This design was run with modified .lib files in place of the original ASAP7 PDK's. Gate delays, capacitances and power were changed (see the excerpt below), so these are not the results of the original ASAP7. The PDK's .lef, .gds and wire RC files are unchanged.

### config.mk
export PLATFORM = asap7
export DESIGN_NAME = ringbuffer_hex_drain
export DESIGN_NICKNAME = d
export VERILOG_FILES = /design/src/rtl/ringbuffer_hex_drain.sv
export SDC_FILE = /design/constraint.sdc
export NUM_CORES = 1
export LEC_CHECK = 0
export BUFFER_PORTS_ARGS = -buffer_cell BUFx2_ASAP7_75t_R
export CAP_MARGIN = 5
export CORE_MARGIN = 0.75
export CORE_UTILIZATION = 50
export CORNER = TC
export CTS_BUF_LIST = BUFx8_ASAP7_75t_R BUFx16f_ASAP7_75t_R
export DETAILED_ROUTE_END_ITERATION = 12
export GPL_ROUTABILITY_DRIVEN = 0
export HOLD_SLACK_MARGIN = 15.0
export PLACE_DENSITY_LB_ADDON = 0.2
export REMOVE_ABC_BUFFERS = 1
export SLEW_MARGIN = 20
export SYNTH_ARGS = -nofsm -noshare
export SYNTH_HDL_FRONTEND = slang
export SYNTH_SLANG_ARGS = --single-unit
export TC_NLDM_LIB_FILES = /design/modified/asap7sc7p5t_AO_RVT_TT_nldm_211120.lib /design/modified/asap7sc7p5t_INVBUF_RVT_TT_nldm_220122.lib /design/modified/asap7sc7p5t_OA_RVT_TT_nldm_211120.lib /design/modified/asap7sc7p5t_SIMPLE_RVT_TT_nldm_211120.lib /design/modified/asap7sc7p5t_SEQ_RVT_TT_nldm_220123.lib
### constraint.sdc
# times in ps, capacitances in fF
create_clock -name clock -period 420 [get_ports clock]
set_input_delay 84 -clock clock [delete_from_list [all_inputs] [get_ports clock]]
set_output_delay 84 -clock clock [all_outputs]
set_load 0.5 [all_outputs]
### src/rtl/ringbuffer_hex_drain.sv
// Ring buffer hex drain: pops one DW-bit record when the buffer is non-empty,
// then streams it to a UART transmitter as uppercase ASCII hex, MSB nibble
// first, followed by a line terminator. The bytes go out over a valid/ready
// handshake.
// Optional macro RINGBUFFER_HEX_DRAIN_CRLF_EN: terminator is CR LF instead of LF.
module ringbuffer_hex_drain #(
  parameter int unsigned DW = 48,
  parameter int unsigned CW = 16
) (
  input  logic          clock,
  input  logic          reset,
  input  logic          empty,
  input  logic [DW-1:0] read_data,
  output logic          read_clock_enable,
  output logic [7:0]    tx_data,
  output logic          tx_valid,
  input  logic          tx_ready,
  output logic          busy,
  output logic [CW-1:0] record_count
);

  localparam int unsigned Nibbles = DW / 4;
  localparam int unsigned NW      = (Nibbles > 1) ? $clog2(Nibbles) : 1;
  localparam logic [NW-1:0] NibMax = NW'(Nibbles - 1);

  typedef enum logic [1:0] {
    StIdle,
    StHex,
`ifdef RINGBUFFER_HEX_DRAIN_CRLF_EN
    StCr,
`endif
    StLf
  } state_e;

  state_e        state_q, state_d;
  logic [DW-1:0] shift_q, shift_d;
  logic [NW-1:0] cnt_q, cnt_d;
  logic          rce_q, rce_d;
  logic [7:0]    txd_q, txd_d;
  logic          txv_q, txv_d;
  logic          busy_q, busy_d;
  logic [CW-1:0] count_q, count_d;
  logic [DW-1:0] shift_next;
  logic          hs;

  function automatic logic [7:0] hex_ascii(input logic [3:0] n);
    return (n < 4'd10) ? (8'h30 + {4'h0, n}) : (8'h37 + {4'h0, n});
  endfunction

  // Next-state and registered-output values; every state sends one byte per handshake.
  always_comb begin
    state_d    = state_q;
    shift_d    = shift_q;
    cnt_d      = cnt_q;
    rce_d      = 1'b0;
    txd_d      = txd_q;
    txv_d      = txv_q;
    count_d    = count_q;
    hs         = txv_q & tx_ready;
    shift_next = shift_q << 4;
    unique case (state_q)
      StIdle: begin
        if (!empty) begin
          shift_d = read_data;
          cnt_d   = NibMax;
          rce_d   = 1'b1;
          txv_d   = 1'b1;
          txd_d   = hex_ascii(read_data[DW-1 -: 4]);
          state_d = StHex;
        end
      end
      StHex: begin
        if (hs) begin
          shift_d = shift_next;
          if (cnt_q == '0) begin
`ifdef RINGBUFFER_HEX_DRAIN_CRLF_EN
            txd_d   = 8'h0D;
            state_d = StCr;
`else
            txd_d   = 8'h0A;
            state_d = StLf;
`endif
          end else begin
            cnt_d = cnt_q - NW'(1);
            txd_d = hex_ascii(shift_next[DW-1 -: 4]);
          end
        end
      end
`ifdef RINGBUFFER_HEX_DRAIN_CRLF_EN
      StCr: begin
        if (hs) begin
          txd_d   = 8'h0A;
          state_d = StLf;
        end
      end
`endif
      StLf: begin
        if (hs) begin
          txv_d   = 1'b0;
          txd_d   = 8'h00;
          count_d = count_q + CW'(1);
          state_d = StIdle;
        end
      end
      default: state_d = StIdle;
    endcase
    busy_d = (state_d != StIdle);
  end

  // State and output registers; reset discards any record in flight.
  always_ff @(posedge clock or negedge reset) begin
    if (!reset) begin
      state_q <= StIdle;
      shift_q <= '0;
      cnt_q   <= '0;
      rce_q   <= 1'b0;
      txd_q   <= 8'h00;
      txv_q   <= 1'b0;
      busy_q  <= 1'b0;
      count_q <= '0;
    end else begin
      state_q <= state_d;
      shift_q <= shift_d;
      cnt_q   <= cnt_d;
      rce_q   <= rce_d;
      txd_q   <= txd_d;
      txv_q   <= txv_d;
      busy_q  <= busy_d;
      count_q <= count_d;
    end
  end

  assign read_clock_enable = rce_q;
  assign tx_data           = txd_q;
  assign tx_valid          = txv_q;
  assign busy              = busy_q;
  assign record_count      = count_q;

endmodule

### asap7_excerpts/config.mk
# From asap7/config.mk (excerpt)
# The design's config.mk overrides what is set with ?=.
export DONT_USE_CELLS          = *x1p*_ASAP7* *xp*_ASAP7*
export DONT_USE_CELLS          += SDF* ICG*
export IO_PLACER_H             ?= M4
export IO_PLACER_V             ?= M5
export PLACE_DENSITY ?= 0.60
export MIN_ROUTING_LAYER       ?= M2
export MIN_CLK_ROUTING_LAYER   ?= M4
export MAX_ROUTING_LAYER       ?= M7
### asap7_excerpts/tech.lef
# From asap7/lef/asap7_tech_1x_201209.lef (excerpt)
LAYER M2
  TYPE ROUTING ;
  DIRECTION HORIZONTAL ;
  WIDTH 0.018 ;
  PITCH 0.045 0.036 ;
END M2
LAYER M3
  TYPE ROUTING ;
  DIRECTION VERTICAL ;
  PITCH 0.036 ;
  WIDTH 0.018 ;
END M3
LAYER M4
  TYPE ROUTING ;
  DIRECTION HORIZONTAL ;
  PITCH 0.048 ;
  WIDTH 0.024 ;
END M4
LAYER M5
  TYPE ROUTING ;
  DIRECTION VERTICAL ;
  PITCH 0.048 ;
  WIDTH 0.024 ;
END M5
LAYER M6
  TYPE ROUTING ;
  DIRECTION HORIZONTAL ;
  PITCH 0.064 ;
  WIDTH 0.032 ;
END M6
LAYER M7
  TYPE ROUTING ;
  DIRECTION VERTICAL ;
  PITCH 0.064 ;
  WIDTH 0.032 ;
  TYPE ROUTING ;
  DIRECTION VERTICAL ;
END M7
# From asap7/lef/asap7sc7p5t_28_R_1x_220121a.lef (excerpt)
SITE asap7sc7p5t
  CLASS CORE ;
  SIZE 0.054 BY 0.270 ;
END asap7sc7p5t
### asap7_excerpts/setRC.tcl
# From asap7/setRC.tcl (excerpt)
# kohm/um and fF/um, for estimates until the routed wires are extracted.
set_layer_rc -layer M2 -resistance 4.62311E-02 -capacitance 1.84542E-01
set_layer_rc -layer M3 -resistance 3.63251E-02 -capacitance 1.53955E-01
set_layer_rc -layer M4 -resistance 2.03083E-02 -capacitance 1.89434E-01
set_layer_rc -layer M5 -resistance 1.93005E-02 -capacitance 1.71593E-01
set_layer_rc -layer M6 -resistance 1.18619E-02 -capacitance 1.76146E-01
set_layer_rc -layer M7 -resistance 1.25311E-02 -capacitance 1.47030E-01
set_wire_rc -signal -resistance 3.23151E-02 -capacitance 1.73323E-01
set_wire_rc -clock -resistance 5.13971E-02 -capacitance 1.44549E-01
### asap7_excerpts/modified/cells.lib
/* Modified .lib (not the original ASAP7 values) */
/* An excerpt, not the whole library; the values are the modified ones that the flow read. It holds,
   for a selection of cell families, the type with the most instances after synthesis of the first
   run. Some cells of the worst setup path after synthesis of the first run are included. Delay
   tables are given for some arcs of that path, cut to the rows and columns near its slews and
   loads. Where several tables fit an arc's edges, the slowest sets its delay; tables that set no
   delay on this path are left out. The other tables are samples, cut to their first index points.
   Units and nominal conditions, the same in each file, are given once. Everything else is left out.
   */
/* /design/modified/asap7sc7p5t_AO_RVT_TT_nldm_211120.lib (modified) */
library (asap7sc7p5t_AO_RVT_TT_nldm_211120) {
  delay_model : table_lookup;
  capacitive_load_unit (1,ff);
  leakage_power_unit : "1pW";
  time_unit : "1ps";
  voltage_unit : "1V";
  nom_voltage : 0.7;
  lu_table_template (delay_template_7x7_x1) {
    variable_1 : input_net_transition;
    variable_2 : total_output_net_capacitance;
  }
  cell (AOI21x1_ASAP7_75t_R) {
    area : 0.11664;
    leakage_power () {
      value : 67.2883;
    }
    pin (Y) {
      direction : output;
      function : "(!A1 * !B) + (!A2 * !B)";
      timing () {
        related_pin : "A1";
        timing_sense : negative_unate;
        timing_type : combinational;
        cell_rise (delay_template_7x7_x1) {
          index_1 ("5, 10, 20");
          index_2 ("0.36, 0.72, 1.44");
          values ( \
            "9.12863, 10.8358, 14.1161", \
            "10.522, 12.213, 15.5129", \
            "12.6011, 14.6367, 18.3038" \
          );
        }
      }
    }
    pin (A1) {
      direction : input;
      capacitance : 1.09027;
      rise_capacitance : 1.07685;
      fall_capacitance : 1.09027;
    }
    pin (A2) {
      direction : input;
      capacitance : 0.944023;
      rise_capacitance : 0.944023;
      fall_capacitance : 0.943216;
    }
    pin (B) {
      direction : input;
      capacitance : 1.11168;
      rise_capacitance : 1.11168;
      fall_capacitance : 1.10975;
    }
  }
}
/* /design/modified/asap7sc7p5t_INVBUF_RVT_TT_nldm_220122.lib (modified) */
library (asap7sc7p5t_INVBUF_RVT_TT_nldm_211120) {
  lu_table_template (delay_template_7x7_x1) {
    variable_1 : input_net_transition;
    variable_2 : total_output_net_capacitance;
  }
  cell (BUFx2_ASAP7_75t_R) {
    area : 0.0729;
    leakage_power () {
      value : 144.612;
    }
    pin (Y) {
      direction : output;
      function : "A";
    }
    pin (A) {
      direction : input;
      capacitance : 0.454137;
      rise_capacitance : 0.454137;
      fall_capacitance : 0.454095;
    }
  }
  cell (BUFx3_ASAP7_75t_R) {
    area : 0.08748;
    pin (Y) {
      direction : output;
      function : "A";
      timing () {
        related_pin : "A";
        timing_sense : positive_unate;
        timing_type : combinational;
        cell_fall (delay_template_7x7_x1) {
          index_1 ("20, 40");
          index_2 ("2.88, 5.76, 11.52");
          values ( \
            "26.66, 30.7701, 37.9237", \
            "33.6134, 37.8597, 45.2268" \
          );
        }
      }
    }
    pin (A) {
      direction : input;
      capacitance : 0.535152;
      rise_capacitance : 0.535152;
      fall_capacitance : 0.535131;
    }
  }
  cell (INVx1_ASAP7_75t_R) {
    area : 0.04374;
    leakage_power () {
      value : 27.1142;
    }
    pin (Y) {
      direction : output;
      function : "!A";
      timing () {
        related_pin : "A";
        timing_sense : negative_unate;
        timing_type : combinational;
        cell_rise (delay_template_7x7_x1) {
          index_1 ("5, 10");
          index_2 ("0.72, 1.44, 2.88");
          values ( \
            "6.69994, 9.54601, 15.1082", \
            "8.43838, 11.2674, 16.7935" \
          );
        }
      }
    }
    pin (A) {
      direction : input;
      capacitance : 0.650924;
      rise_capacitance : 0.650924;
      fall_capacitance : 0.650629;
    }
  }
}
/* /design/modified/asap7sc7p5t_OA_RVT_TT_nldm_211120.lib (modified) */
library (asap7sc7p5t_OA_RVT_TT_nldm_211120) {
  lu_table_template (delay_template_7x7_x1) {
    variable_1 : input_net_transition;
    variable_2 : total_output_net_capacitance;
  }
  power_lut_template (power_template_7x7_x1) {
    variable_1 : input_transition_time;
    variable_2 : total_output_net_capacitance;
  }
  cell (OAI21x1_ASAP7_75t_R) {
    area : 0.11664;
    leakage_power () {
      value : 124.676;
    }
    pin (Y) {
      direction : output;
      function : "(!A1 * !A2) + (!B)";
      timing () {
        related_pin : "A1";
        timing_sense : negative_unate;
        timing_type : combinational;
        cell_rise (delay_template_7x7_x1) {
          index_1 ("5, 10");
          index_2 ("0.72, 1.44");
          values ( \
            "11.6747, 14.895", \
            "13.3889, 16.6415" \
          );
        }
      }
      internal_power () {
        related_pin : "B";
        when : "(!A1 * A2)";
        rise_power (power_template_7x7_x1) {
          index_1 ("5, 10, 20");
          index_2 ("0.72, 1.44, 2.88");
          values ( \
            "0.537225, 0.542995, 0.552267", \
            "0.521577, 0.532027, 0.535825", \
            "0.514777, 0.517831, 0.529878" \
          );
        }
      }
    }
    pin (A1) {
      direction : input;
      capacitance : 0.912168;
      rise_capacitance : 0.912168;
      fall_capacitance : 0.899581;
    }
    pin (A2) {
      direction : input;
      capacitance : 0.781048;
      rise_capacitance : 0.781048;
      fall_capacitance : 0.780986;
    }
    pin (B) {
      direction : input;
      capacitance : 1.02557;
      rise_capacitance : 1.02381;
      fall_capacitance : 1.02557;
    }
  }
}
/* /design/modified/asap7sc7p5t_SIMPLE_RVT_TT_nldm_211120.lib (modified) */
library (asap7sc7p5t_SIMPLE_RVT_TT_nldm_211120) {
  lu_table_template (delay_template_7x7_x1) {
    variable_1 : input_net_transition;
    variable_2 : total_output_net_capacitance;
  }
  power_lut_template (power_template_7x7_x1) {
    variable_1 : input_transition_time;
    variable_2 : total_output_net_capacitance;
  }
  cell (AND3x1_ASAP7_75t_R) {
    area : 0.08748;
    leakage_power () {
      value : 108.821;
    }
    pin (Y) {
      direction : output;
      function : "(A * B * C)";
      timing () {
        related_pin : "A";
        timing_sense : positive_unate;
        timing_type : combinational;
        cell_rise (delay_template_7x7_x1) {
          index_1 ("5, 10, 20");
          index_2 ("0.72, 1.44, 2.88");
          values ( \
            "22.3413, 26.1993, 32.7973", \
            "23.663, 27.5693, 34.0915", \
            "26.5864, 30.3804, 36.9668" \
          );
        }
      }
    }
    pin (A) {
      direction : input;
      capacitance : 0.707706;
      rise_capacitance : 0.706922;
      fall_capacitance : 0.707706;
    }
    pin (B) {
      direction : input;
      capacitance : 0.663618;
      rise_capacitance : 0.663618;
      fall_capacitance : 0.649321;
    }
    pin (C) {
      direction : input;
      capacitance : 0.662748;
      rise_capacitance : 0.662748;
      fall_capacitance : 0.647132;
    }
  }
  cell (NAND2x1_ASAP7_75t_R) {
    area : 0.08748;
    leakage_power () {
      value : 52.9166;
    }
    pin (Y) {
      direction : output;
      function : "(!A) + (!B)";
      timing () {
        related_pin : "A";
        timing_sense : negative_unate;
        timing_type : combinational;
        cell_rise (delay_template_7x7_x1) {
          index_1 ("5, 10, 20");
          index_2 ("0.72, 1.44");
          values ( \
            "11.4148, 14.6754", \
            "13.3018, 16.6694", \
            "17.3258, 20.63" \
          );
        }
      }
    }
    pin (A) {
      direction : input;
      capacitance : 0.792146;
      rise_capacitance : 0.792146;
      fall_capacitance : 0.763177;
    }
    pin (B) {
      direction : input;
      capacitance : 0.792265;
      rise_capacitance : 0.791074;
      fall_capacitance : 0.792265;
    }
  }
  cell (NOR2x1_ASAP7_75t_R) {
    area : 0.08748;
    leakage_power () {
      value : 50.0583;
    }
    pin (Y) {
      direction : output;
      function : "(!A * !B)";
      timing () {
        related_pin : "A";
        timing_sense : negative_unate;
        timing_type : combinational;
        cell_rise (delay_template_7x7_x1) {
          index_1 ("5, 10");
          index_2 ("0.72, 1.44");
          values ( \
            "13.0096, 16.9424", \
            "15.1173, 19.0811" \
          );
        }
      }
    }
    pin (A) {
      direction : input;
      capacitance : 0.801088;
      rise_capacitance : 0.770994;
      fall_capacitance : 0.801088;
    }
    pin (B) {
      direction : input;
      capacitance : 0.813744;
      rise_capacitance : 0.813744;
      fall_capacitance : 0.811768;
    }
  }
  cell (OR2x2_ASAP7_75t_R) {
    area : 0.08748;
    pin (Y) {
      direction : output;
      function : "(A) + (B)";
      timing () {
        related_pin : "A";
        timing_sense : positive_unate;
        timing_type : combinational;
        cell_fall (delay_template_7x7_x1) {
          index_1 ("40, 80, 160");
          index_2 ("1.44, 2.88");
          values ( \
            "33.5127, 37.14", \
            "40.664, 44.5056", \
            "50.4509, 54.5834" \
          );
        }
      }
    }
    pin (A) {
      direction : input;
      capacitance : 0.456045;
      rise_capacitance : 0.445912;
      fall_capacitance : 0.456045;
    }
    pin (B) {
      direction : input;
      capacitance : 0.468688;
      rise_capacitance : 0.468688;
      fall_capacitance : 0.467603;
    }
  }
  cell (OR3x1_ASAP7_75t_R) {
    area : 0.08748;
    leakage_power () {
      value : 73.102;
    }
    pin (Y) {
      direction : output;
      function : "(A) + (B) + (C)";
      internal_power () {
        related_pin : "C";
        rise_power (power_template_7x7_x1) {
          index_1 ("5, 10");
          index_2 ("0.72, 1.44");
          values ( \
            "0.142, 0.147941", \
            "0.136764, 0.142595" \
          );
        }
      }
    }
    pin (A) {
      direction : input;
      capacitance : 0.532358;
      rise_capacitance : 0.532358;
      fall_capacitance : 0.530471;
    }
    pin (B) {
      direction : input;
      capacitance : 0.497756;
      rise_capacitance : 0.487569;
      fall_capacitance : 0.497756;
    }
    pin (C) {
      direction : input;
      capacitance : 0.498013;
      rise_capacitance : 0.486876;
      fall_capacitance : 0.498013;
    }
  }
  cell (OR4x1_ASAP7_75t_R) {
    area : 0.10206;
    pin (Y) {
      direction : output;
      function : "(A) + (B) + (C) + (D)";
      timing () {
        related_pin : "D";
        timing_sense : positive_unate;
        timing_type : combinational;
        cell_fall (delay_template_7x7_x1) {
          index_1 ("10, 20");
          index_2 ("0.72, 1.44");
          values ( \
            "39.5688, 43.8299", \
            "41.5265, 45.8095" \
          );
        }
      }
    }
    pin (A) {
      direction : input;
      capacitance : 0.536558;
      rise_capacitance : 0.536558;
      fall_capacitance : 0.533248;
    }
    pin (B) {
      direction : input;
      capacitance : 0.496669;
      rise_capacitance : 0.486967;
      fall_capacitance : 0.496669;
    }
    pin (C) {
      direction : input;
      capacitance : 0.492999;
      rise_capacitance : 0.483326;
      fall_capacitance : 0.492999;
    }
    pin (D) {
      direction : input;
      capacitance : 0.510509;
      rise_capacitance : 0.499313;
      fall_capacitance : 0.510509;
    }
  }
  cell (OR5x1_ASAP7_75t_R) {
    area : 0.11664;
    pin (Y) {
      direction : output;
      function : "(A) + (B) + (C) + (D) + (E)";
      timing () {
        related_pin : "E";
        timing_sense : positive_unate;
        timing_type : combinational;
        cell_fall (delay_template_7x7_x1) {
          index_1 ("5, 10, 20");
          index_2 ("0.72, 1.44, 2.88, 5.76");
          values ( \
            "47.6996, 52.4851, 60.0913, 72.55", \
            "48.8566, 53.6036, 61.2537, 73.708", \
            "50.8355, 55.5879, 63.2318, 75.6841" \
          );
        }
      }
    }
    pin (A) {
      direction : input;
      capacitance : 0.464995;
      rise_capacitance : 0.464995;
      fall_capacitance : 0.463767;
    }
    pin (B) {
      direction : input;
      capacitance : 0.4227;
      rise_capacitance : 0.41234;
      fall_capacitance : 0.4227;
    }
    pin (C) {
      direction : input;
      capacitance : 0.421205;
      rise_capacitance : 0.410548;
      fall_capacitance : 0.421205;
    }
    pin (D) {
      direction : input;
      capacitance : 0.421772;
      rise_capacitance : 0.411337;
      fall_capacitance : 0.421772;
    }
    pin (E) {
      direction : input;
      capacitance : 0.45535;
      rise_capacitance : 0.444158;
      fall_capacitance : 0.45535;
    }
  }
  cell (TIEHIx1_ASAP7_75t_R) {
    area : 0.04374;
    leakage_power () {
      value : 0.929443;
    }
    pin (H) {
      direction : output;
      function : "1";
    }
  }
  cell (XNOR2x1_ASAP7_75t_R) {
    area : 0.17496;
    pin (Y) {
      direction : output;
      function : "(A * B) + (!A * !B)";
      timing () {
        related_pin : "B";
        timing_sense : negative_unate;
        timing_type : combinational;
        when : "!A";
        cell_rise (delay_template_7x7_x1) {
          index_1 ("10, 20, 40");
          index_2 ("0.72, 1.44");
          values ( \
            "11.8479, 14.8611", \
            "14.3924, 17.6117", \
            "18.072, 21.8955" \
          );
        }
      }
    }
    pin (A) {
      direction : input;
      capacitance : 1.29163;
      rise_capacitance : 1.26341;
      fall_capacitance : 1.29163;
    }
    pin (B) {
      direction : input;
      capacitance : 1.2889;
      rise_capacitance : 1.27962;
      fall_capacitance : 1.2889;
    }
  }
  cell (XNOR2x2_ASAP7_75t_R) {
    area : 0.16038;
    leakage_power () {
      value : 118.269;
    }
    pin (Y) {
      direction : output;
      function : "(A * B) + (!A * !B)";
    }
    pin (A) {
      direction : input;
      capacitance : 0.826757;
      rise_capacitance : 0.823134;
      fall_capacitance : 0.826757;
    }
    pin (B) {
      direction : input;
      capacitance : 0.799296;
      rise_capacitance : 0.799296;
      fall_capacitance : 0.710404;
    }
  }
}
/* /design/modified/asap7sc7p5t_SEQ_RVT_TT_nldm_220123.lib (modified) */
library (asap7sc7p5t_SEQ_RVT_TT_nldm_220123) {
  lu_table_template (delay_template_7x7) {
    variable_1 : input_net_transition;
    variable_2 : total_output_net_capacitance;
  }
  power_lut_template (passive_power_template_7x1) {
    variable_1 : input_transition_time;
  }
  cell (DFFASRHQNx1_ASAP7_75t_R) {
    area : 0.37908;
    leakage_power () {
      value : 242.386;
    }
    pin (QN) {
      direction : output;
      function : "IQN";
      timing () {
        related_pin : "CLK";
        timing_sense : non_unate;
        timing_type : rising_edge;
        cell_fall (delay_template_7x7) {
          index_1 ("5, 10");
          index_2 ("1.44, 2.88");
          values ( \
            "102.314, 118.3", \
            "105.35, 121.344" \
          );
        }
      }
    }
    pin (CLK) {
      direction : input;
      capacitance : 0.393464;
      rise_capacitance : 0.393464;
      fall_capacitance : 0.391932;
      internal_power () {
        when : "(!D * !RESETN * !SETN * !QN)";
        rise_power (passive_power_template_7x1) {
          index_1 ("5, 10, 20");
          values ( \
            "0.371149, 0.36711, 0.360327" \
          );
        }
      }
    }
    pin (D) {
      direction : input;
      capacitance : 0.477427;
      rise_capacitance : 0.477427;
      fall_capacitance : 0.474942;
    }
    pin (RESETN) {
      direction : input;
      capacitance : 0.628821;
      rise_capacitance : 0.628821;
      fall_capacitance : 0.626725;
    }
    pin (SETN) {
      direction : input;
      capacitance : 0.917532;
      rise_capacitance : 0.915654;
      fall_capacitance : 0.917532;
    }
    ff (IQN,IQNN) {
      clear : "!SETN";
      clocked_on : "CLK";
      next_state : "!D";
      preset : "!RESETN";
    }
  }
}
# results with the modified .lib
# Use of the excerpt's cells after synthesis of the first run
# synth_cell_usage
cell,count,area_um2
OR3x1,84,7.348
INVx1,78,3.412
DFFASRHQNx1,75,28.431
OAI21x1,45,5.249
BUFx2,23,1.677
OR4x1,14,1.429
XNOR2x2,11,1.764
AND3x1,7,0.612
XNOR2x1,6,1.050
AOI21x1,6,0.700
OR5x1,5,0.583
BUFx3,5,0.437
NOR2x1,3,0.262
OR2x2,3,0.262
NAND2x1,2,0.175
TIEHIx1,1,0.044
types not in the excerpt (20),85,9.579
total,453,63.015

# Worst setup path after synthesis of the first run, arc by arc
# No wires, ideal clock.
# synth_path_start
path_kind,register -> register
launch_clk_at_ps,0.0
# synth_path_arcs
cell,arc,edges,input_slew_ps,load_cap_fF,arc_delay_ps
DFFASRHQNx1,CLK -> QN,rise -> fall,0.0,1.64,101.5
OR2x2,A -> Y,fall -> fall,51.4,2.23,37.6
OR5x1,E -> Y,fall -> fall,15.5,2.29,59.2
BUFx3,A -> Y,fall -> fall,29.5,5.55,33.8
OR4x1,D -> Y,fall -> fall,19.2,1.29,44.8
XNOR2x1,B -> Y,fall -> rise,20.0,0.48,13.3
# synth_capture
arrival_time_ps,290.2
t_required_ps,375.4
path_slack_ps,85.2

# results with the modified .lib
==> results of run 1 <==
==> synthesized netlist by cell type, types with 2 or more instances <==
master / instances
AO21x1: 6
OAI22x1: 2
AO32x1: 2
NAND2x1: 2
OA31x2: 2
DFFASRHQNx1: 75
AOI21x1: 6
OR4x1: 14
OAI21x1: 45
XNOR2x2: 11
BUFx6f: 5
NOR2x1: 3
OR3x1: 84
XNOR2x1: 6
OR2x2: 3
OA21x2: 44
BUFx3: 5
AO33x2: 2
AND3x1: 7
AND4x1: 4
OR5x1: 5
AND2x2: 4
INVx1: 78
BUFx2: 23
AO22x2: 4
==> area by class of cell <==
type,instances,area [um2],area share [%]
inverters,79,3.499,4.701
tie cells,76,3.324,4.466
clock buffers,9,1.575,2.116
flip-flops and latches,75,28.43,38.20
clock inverters,6,0.4666,0.6268
well taps,82,2.391,3.213
repair buffers,88,6.692,8.991
multi-input cells,263,28.05,37.69
==> flip-flops by register name, indices dropped and copies added, names as in the netlist <==
| register | cells |
|---|---|
| shift_q | 44 |
| cnt_q | 4 |
| tx_data | 6 |
| state_q | 2 |
| tx_valid | 1 |
| record_count | 16 |
| read_clock_enable | 1 |
| busy | 1 |
==> how the worst max path moves through the flow <==
stage                                from              end  slack, ps  cells after the start
after global placement         state_q[0]       tx_data[1]         53                      4
after floorplan                state_q[0]       shift_q[0]       -372                      5
after CTS                 record_count[3]  record_count[3]         42                      2
after global routing           state_q[0]       tx_data[1]         30                      4
after detailed placement       state_q[0]       tx_data[1]         48                      4
final                          state_q[0]       tx_data[1]         41                      4
==> stage by stage <==
step	setup slack, ps	TNS [ps]	instance area (um2)	std cells
finish	41.03	0	74.43	678
CTS	41.55	0	74.43	678
global placement	53.47	0	72.39	663
floorplan	-371.8	-20072	63.29	493
global route	29.56	0	74.43	678
detailed placement	47.95	0	72.39	663
==> per-layer routing <==
layer / vias up / track usage [%] / routed length, um
M1: 1718 / - / -
M7: - / 0 / 0
M2: 2498 / 20.87 / 443
M3: 283 / 19.13 / 601
M6: 0 / 0 / 0
M4: 53 / 2.356 / 102
M5: 0 / 3.232 / 38
==> cells by family (layout without fill, tap and decap cells) <==
kind of cell / after synthesis / after routing / share of synthesized area, %
AND/OR/NAND/NOR: 129 / 129 / 18.86
AO/OA/AOI/OAI: 116 / 116 / 20.94
buffers and inverters: 113 / 182 / 10.23
flip-flops: 75 / 75 / 45.12
XOR/XNOR: 18 / 18 / 4.720
other: 2 / 76 / 0.1388
==> worst max-delay path: stages, from the launching register on <==
cell	delay, ps
DFFASRHQNx1	141
INVx3	34
AND2x2	84
OA31x2	56
OA31x2	30
==> report_power, final <==
part           switching (uW)  internal [uW]
Combinational             216            334
Clock                    74.1            110
Sequential               40.2            370
==> reports/metrics.csv, run 1 <==
stage;metric;value;unit
grt;grt_max_degree;42;
synth;yosys-top-cells-area;DFFASRHQNx1, OR3x1, OAI21x1, OA21x2, INVx1;
clock_tree;cts_tree;built;
setup_path;r2r_start;state_q[0];
synth;yosysWarnings;1;
setup_path;worstSetupPathType;reg -> reg;
synth;synth_top_area_share;45.12;%
timing;fin_crit_sh;90.23;%
floorplanning;start_util;50.93;%
grt;grt_pass1_vias;4487;
setup_path;rrSetupSlack;41;ps
routing;drt_iter0_drc;95;
power;peakVddDrop;8.487;mV
synth;synth-seq-area-share;45.12;%
grt;grt_pass1_wl;1.981;mm
floorplanning;num_rows;41;
synth;synth_flop_cell;DFFASRHQNx1;
synth;synth-async-reset-ratio;100.0;%
synth;avgSynthCellArea;0.1391;um2
finish;final_cell_mix;OR3x1, INVx1, BUFx2, DFFASRHQNx1, TIEHIx1;
setup_path;regToRegEndpoint;tx_data[1];
synth;ys_ff_latch;75;
clock_tree;postCtsSetupBuffers;0;
clock_tree;cts.sinks;75;
clock_tree;cts_buffers;9;
clock_tree;clkSlewWorstSetupHoldPaths;18;ps
setup_path;crit_path_max_fanout;41;
timing;setup_viol;0;
grt;overflow;0;
timing;grt_setup_unrepaired;false;
min_path;hp-class;in -> async;
floorplanning;core;123.7;um2
routing;wl_per_cell;1.749;um
synth;synth_cell_types;36;
finish;utilization;60.15;%
timing;holdWs;20.22;ps
power;leakagePower;0.04307;uW
timing;relSlewSlack;48.80;%
synth;synth_area_leader_cell;DFFASRHQNx1;
setup_path;cp-start-kind;flop;
setup_path;required;448;ps
synth;synth_area;63.02;um2
place;post-dp-hpwl;798.2;um
finish;antennaDiodeCount;0;
routing;vias;4552;
clock_tree;clk_latency;58;ps
routing;vias_per_cell;6.714;
setup_path;end_kind;flop;
synth;synth_cells;453;
timing;fin_crit;379.0;ps
setup_path;reg2reg_depth;4;
place;io_buffers;77;
power;p_total;1144;uW
outcome;status;finished, final reports clean;
floorplanning;pin_count;79;
floorplanning;dieArea;162.0;um2
floorplanning;fp.dieW;12.73;um
routing;drc;0;
timing;hold_violations;0;
finish;fillers;714;
floorplanning;die_y;12.73;um
finish;final_common_cell;OR3x1;
routing;wl;1.186;mm
routing;ant_nets;0;
finish;drive_gt1_share;30.03;%
timing;finClkSkew;2.986;ps
timing;final_max_slew_viol_count;0;
clock_tree;htreeDepth;3;
clock_tree;post_cts_resized;0;
routing;drtPass1Iterations;2;
timing;worst_slew_pin_slew;163.8;ps
run;maxCapViolCount;0;
clock_tree;hold_buffers;0;
clock_tree;cts_max_path_buffers;2;
timing;max_freq;2639;MHz
finish;areaGrowthSynthToFinish;18.12;%
finish;nNetsFinal;644;
clock_tree;cts_root_buffer;BUFx8;
grt;grt_usage;9.285;%
setup_path;arrival;407;ps
power;power_density;15370;nW/um2
No activity file was read; power rests on OpenSTA's default activity.
==> run 2: changes to the inputs <==
Settings changed: RECOVER_POWER set to 25.
# results with the modified .lib
==> run 2 against run 1 <==
  * Die area unchanged
  * Register-to-register slack about the same
  * Sequential share of layout area about the same
  * First-iteration DRC count increased by 5.3%
  * Hold slack improved by 0.71 ps
  * Cell count unchanged
  * Clock skew increased by 0.17 ps
  * Critical path depth unchanged
  * Core utilization decreased by 0.059 points
  * Maximum frequency decreased by 0.20%
  * Global-route usage unchanged
  * Sequential power about the same
  * Largest power group unchanged
==> reports/metrics.csv, run 2 (synthesis gave the netlist of run 1 again) <==
stage;metric;value;unit
outcome;status;finished, final reports clean;
power;p_total;1145;uW
setup_path;arrival;408;ps
floorplanning;pin_count;79;
setup_path;crit_path_max_fanout;41;
timing;setup_viol;0;
place;post_dp_cell_area;72.39;um2
timing;final.setup.worst_slack;40.27;ps
finish;nNetsFinal;644;
place;io_buffers;77;
grt;top_usage_layer;M2;
floorplanning;dieArea;162.0;um2
grt;gr-usage-m2;20.87;%
finish;drive_gt1_share;30.03;%
floorplanning;core;123.7;um2
clock_tree;hold_buffers;0;
routing;drt_iter0_drc;100;
setup_path;worstSetupPathType;reg -> reg;
finish;regMostFlops;shift_q;
setup_path;cp-start-kind;flop;
run;maxCapViolCount;0;
setup_path;end_kind;flop;
timing;final_max_slew_viol_count;0;
grt;overflow;0;
timing;finClkSkew;3.155;ps
timing;fin_crit;379.7;ps
setup_path;reg2reg_depth;4;
setup_path;r2r_start;state_q[0];
routing;drc;0;
clock_tree;clkSlewWorstSetupHoldPaths;18;ps
clock_tree;cts_root_buffer;BUFx8;
clock_tree;post_cts_resized;0;
clock_tree;cts_max_path_buffers;2;
clock_tree;htreeDepth;3;
finish;antennaDiodeCount;0;
grt;grt_use_m3;19.13;%
finish;final_cell_mix;OR3x1, BUFx2, INVx1, DFFASRHQNx1, TIEHIx1;
setup_path;regToRegEndpoint;tx_data[1];
power;pwr-share-seq;35.8;%
floorplanning;start_util;50.93;%
finish;areaGrowthSynthToFinish;18.00;%
floorplanning;num_rows;41;
routing;ant_nets;0;
power;p_int;813.5;uW
routing;wl;1.185;mm
timing;max_freq;2633;MHz
power;power_frac_clock;16.2;%
routing;vias_per_cell;6.690;
routing;vias;4536;
floorplanning;die_y;12.73;um
power;peakVddDrop;8.503;mV
power;switching_share;28.97;%
min_path;hp-class;in -> async;
timing;grt_setup_unrepaired;false;
setup_path;required;448;ps
power;leakagePower;0.04293;uW
timing;relSlewSlack;44.20;%
grt;grt_util_m4;2.356;%
finish;ff_latch_area;28.43;um2
power;power_density;15400;nW/um2
grt;grt_pass1_vias;4487;
timing;fin_crit_sh;90.41;%
setup_path;rrSetupSlack;40;ps
timing;holdWs;20.93;ps
clock_tree;postCtsSetupBuffers;0;
place;post-dp-hpwl;798.2;um
power;power_frac_comb;48.0;%
finish;fillers;716;
clock_tree;cts_buffers;9;
place;pre_cts_slack;47.95;ps
timing;hold_violations;0;
timing;worst_slew_pin_slew;178.5;ps
floorplanning;fp.dieW;12.73;um
finish;utilization;60.09;%
grt;grt_usage;9.285;%
power;power.switching;331.8;uW
finish;final_area;74.36;um2
clock_tree;clk_latency;58;ps
routing;drtPass1Iterations;4;
finish;largest_register_ffs;44;
grt;grt_max_degree;42;
grt;grt_pass1_wl;1.981;mm
routing;wl_per_cell;1.748;um
clock_tree;cts_tree;built;
clock_tree;cts.sinks;75;
finish;multiInputGateArea;28.05;um2
finish;final_common_cell;OR3x1;
## run 2: cell types whose count changed in the layout (fill, tap and decap cells not counted)
cell and delta:
BUFx6f -1, BUFx2 +1
## run 2: metrics by stage
stage	instances	TNS (ps)
after CTS	678	0
after global placement	663	0
after detailed placement	663	0
after floorplan	493	-20072
final	678	0
after global routing	678	0
## run 2: power groups by stage
stage / clock (uW) / combinational (uW) / sequential, uW
2_1_floorplan: 0 / 455 / 418
3_3_place_gp: 0 / 546 / 415
3_5_place_dp: 0 / 551 / 416
4_1_cts: 187 / 551 / 410
5_1_grt: 193 / 574 / 414
6_report: 185 / 550 / 410
## run 2: worst max path at each step
stage,from,to,depth (start not counted)
6_report,state_q[0],tx_data[1],4
5_1_grt,state_q[0],tx_data[1],4
4_1_cts,record_count[3],record_count[3],2
3_5_place_dp,state_q[0],tx_data[1],4
3_3_place_gp,state_q[0],tx_data[1],4
2_1_floorplan,state_q[0],shift_q[0],5
## run 2: metal layers
layer / share of wire, % / wire, um / vias up
M7: 0 / 0 / -
M6: 0 / 0 / 0
M5: 3.3 / 39 / 0
M4: 7.9 / 94 / 55
M3: 51 / 600 / 262
M2: 38 / 451 / 2501
M1: - / - / 1718
## run 2: area by class of cell
cell class | count | area share, %
Sequential cell | 75 | 38.24
Multi-Input combinational cell | 263 | 37.73
Timing Repair Buffer | 88 | 8.902
Inverter | 79 | 4.706
Tie cell | 76 | 4.471
Tap cell | 82 | 3.216
Clock buffer | 9 | 2.118
Clock inverter | 6 | 0.6275
## run 2: critical path, cell delays in order, from the launching register on
cell         delay (ps)
DFFASRHQNx1         141
INVx3                34
AND2x2               84
OA31x2               56
OA31x2               30
==> run 3: changes to the inputs <==
Settings changed: CORE_MARGIN 0.75 to unset.
# results with the modified .lib
==> run 3 against run 2 <==
  * Register-to-register slack worse by 20 ps
  * Largest cell class unchanged
  * Sequential power is essentially flat
  * Combinational power hardly changed
  * Routed wire length grew 1.4%
  * Sequential share of layout area fell by 0.16 points
  * Hold slack better by 2.6 ps
  * Highest routed layer unchanged
  * Via count is 0.51% higher
  * Worst setup slack lost 20 ps
  * Clock skew hardly changed
  * Clock power increased by 11%
==> reports/metrics.csv, run 3 (synthesis gave the netlist of run 1 again) <==
stage;metric;value;unit
min_path;hp-class;in -> async;
power;p_total;1170;uW
routing;wl_per_cell;1.775;um
setup_path;arrival;427;ps
timing;finClkSkew;3.162;ps
clock_tree;clk_latency;58;ps
power;leakagePower;0.04378;uW
grt;grt_usage;8.789;%
floorplanning;fp.dieW;13.23;um
finish;drive_gt1_share;29.75;%
clock_tree;hold_buffers;0;
timing;grt_setup_unrepaired;false;
timing;final_max_slew_viol_count;0;
clock_tree;cts.sinks;75;
floorplanning;pin_count;79;
grt;grt_pass1_wl;2.013;mm
setup_path;cp_common_cell;BUFx3;
setup_path;cpLargestDelayFamily;flip-flops;
grt;grt_max_degree;58;
power;power_density;15670;nW/um2
finish;regMostFlops;shift_q;
power;pwr-share-seq;35.2;%
timing;fin_crit_sh;95.09;%
clock_tree;clkSlewWorstSetupHoldPaths;16;ps
power;peakVddDrop;6.790;mV
floorplanning;start_util;50.93;%
run;maxCapViolCount;0;
finish;final_cell_mix;OR3x1, INVx1, BUFx2, DFFASRHQNx1, TIEHIx1;
setup_path;crit_buf_inv;2;
finish;antennaDiodeCount;0;
place;io_buffers;77;
floorplanning;core;123.7;um2
finish;final_common_cell;OR3x1;
finish;final_area;74.66;um2
clock_tree;cts_max_path_buffers;2;
place;post_dp_cell_area;72.48;um2
setup_path;end_kind;flop;
clock_tree;htreeDepth;3;
routing;vias;4559;
setup_path;crit_path_max_fanout;51;
routing;vias_per_cell;6.734;
finish;largest_register_ffs;44;
clock_tree;cts_tree;built;
place;post-dp-hpwl;811.1;um
grt;grt_pass1_vias;4444;
setup_path;cpPeakStageDelay;131;ps
timing;hold_violations;0;
timing;setup_viol;0;
timing;relSlewSlack;39.46;%
power;power.switching;324.2;uW
timing;max_freq;2504;MHz
routing;drc;0;
clock_tree;post_cts_resized;0;
power;p_int;845.6;uW
setup_path;path_cells;BUFx3 > AND4x1 > BUFx3 > AND3x1 > AO22x1;
grt;overflow;0;
routing;drt_iter0_drc;104;
finish;nNetsFinal;643;
timing;fin_crit;399.4;ps
clock_tree;postCtsSetupBuffers;0;
floorplanning;die_y;13.23;um
power;switching_share;27.71;%
timing;worst_slew_pin_slew;193.7;ps
routing;wl;1.202;mm
routing;drtPass1Iterations;4;
routing;ant_nets;0;
outcome;status;finished, final reports clean;
power;power_frac_clock;17.6;%
floorplanning;dieArea;174.9;um2
setup_path;worstSetupPathType;reg -> reg;
timing;fin_setup_tns;0;ps
setup_path;cp-start-kind;flop;
clock_tree;cts_buffers;9;
finish;areaGrowthSynthToFinish;18.49;%
floorplanning;num_rows;41;
setup_path;required;447;ps
setup_path;cpMaxStageDelayCell;DFFASRHQNx1;
setup_path;rrSetupSlack;21;ps
power;power_frac_comb;47.2;%
clock_tree;cts_root_buffer;BUFx8;
==> run 3: cell types whose count changed in the layout (fill, tap and decap cells not counted), moves of 2 or more <==
cell,previous run,this run
INVx4,3,0
BUFx3,9,5
BUFx6f,1,4
BUFx8,9,12
INVx3,3,1
==> run 3: layout make-up <==
cell class | instances | area [um2]
fillers | 706 | 49.08
flip-flops and latches | 75 | 28.43
multi-input cells | 263 | 28.05
repair buffers | 87 | 6.707
inverters | 79 | 3.499
tie cells | 76 | 3.324
well taps | 82 | 2.391
clock buffers | 12 | 2.100
clock inverters | 3 | 0.1604
==> run 3: worst paths after layout <==
check	from	to	cells after the start
worst max-delay path	state_q[1]	cnt_q[2]	5
worst min-delay path	reset	shift_q[25]	1
worst max register to register	state_q[1]	cnt_q[2]	5
worst min register to register	cnt_q[1]	cnt_q[1]	1
max in group asynchronous	reset	shift_q[32]	2
min in group clock	read_data[0]	shift_q[0]	2
==> run 3: stage by stage <==
step           worst slack (ps)  hold WS, ps  utilization [%]  instances
2_1_floorplan            -371.8        46.75                -        493
3_3_place_gp              35.46        97.82            58.57        662
3_5_place_dp              29.07        98.89            58.57        662
4_1_cts                   31.57        31.05            60.40        677
5_1_grt                   16.90        24.91            60.34        677
6_report                  20.63        23.55            60.34        677
==> run 3: per-layer routing <==
metal / part of all wire (%) / track usage [%] / wire, um / vias up
M3: 48 / 17.07 / 579 / 295
M1: - / - / - / 1718
M4: 9.7 / 2.968 / 116 / 51
M6: 0 / 0 / 0 / 0
M5: 5.0 / 4.056 / 60 / 0
M7: 0 / 0 / 0 / -
M2: 37 / 19.56 / 445 / 2495
==> run 3: power groups by stage <==
stage / registers [uW] / clock network, uW / logic, uW
3_5_place_dp: 417 / 0 / 554
5_1_grt: 415 / 214 / 578
2_1_floorplan: 418 / 0 / 455
6_report: 412 / 206 / 552
3_3_place_gp: 416 / 0 / 549
4_1_cts: 411 / 207 / 554
==> run 3: worst register-to-register path, stage by stage (launching register included) <==
cell,delay [ps]
DFFASRHQNx1,131
BUFx3,46
AND4x1,42
BUFx3,69
AND3x1,55
AO22x1,25
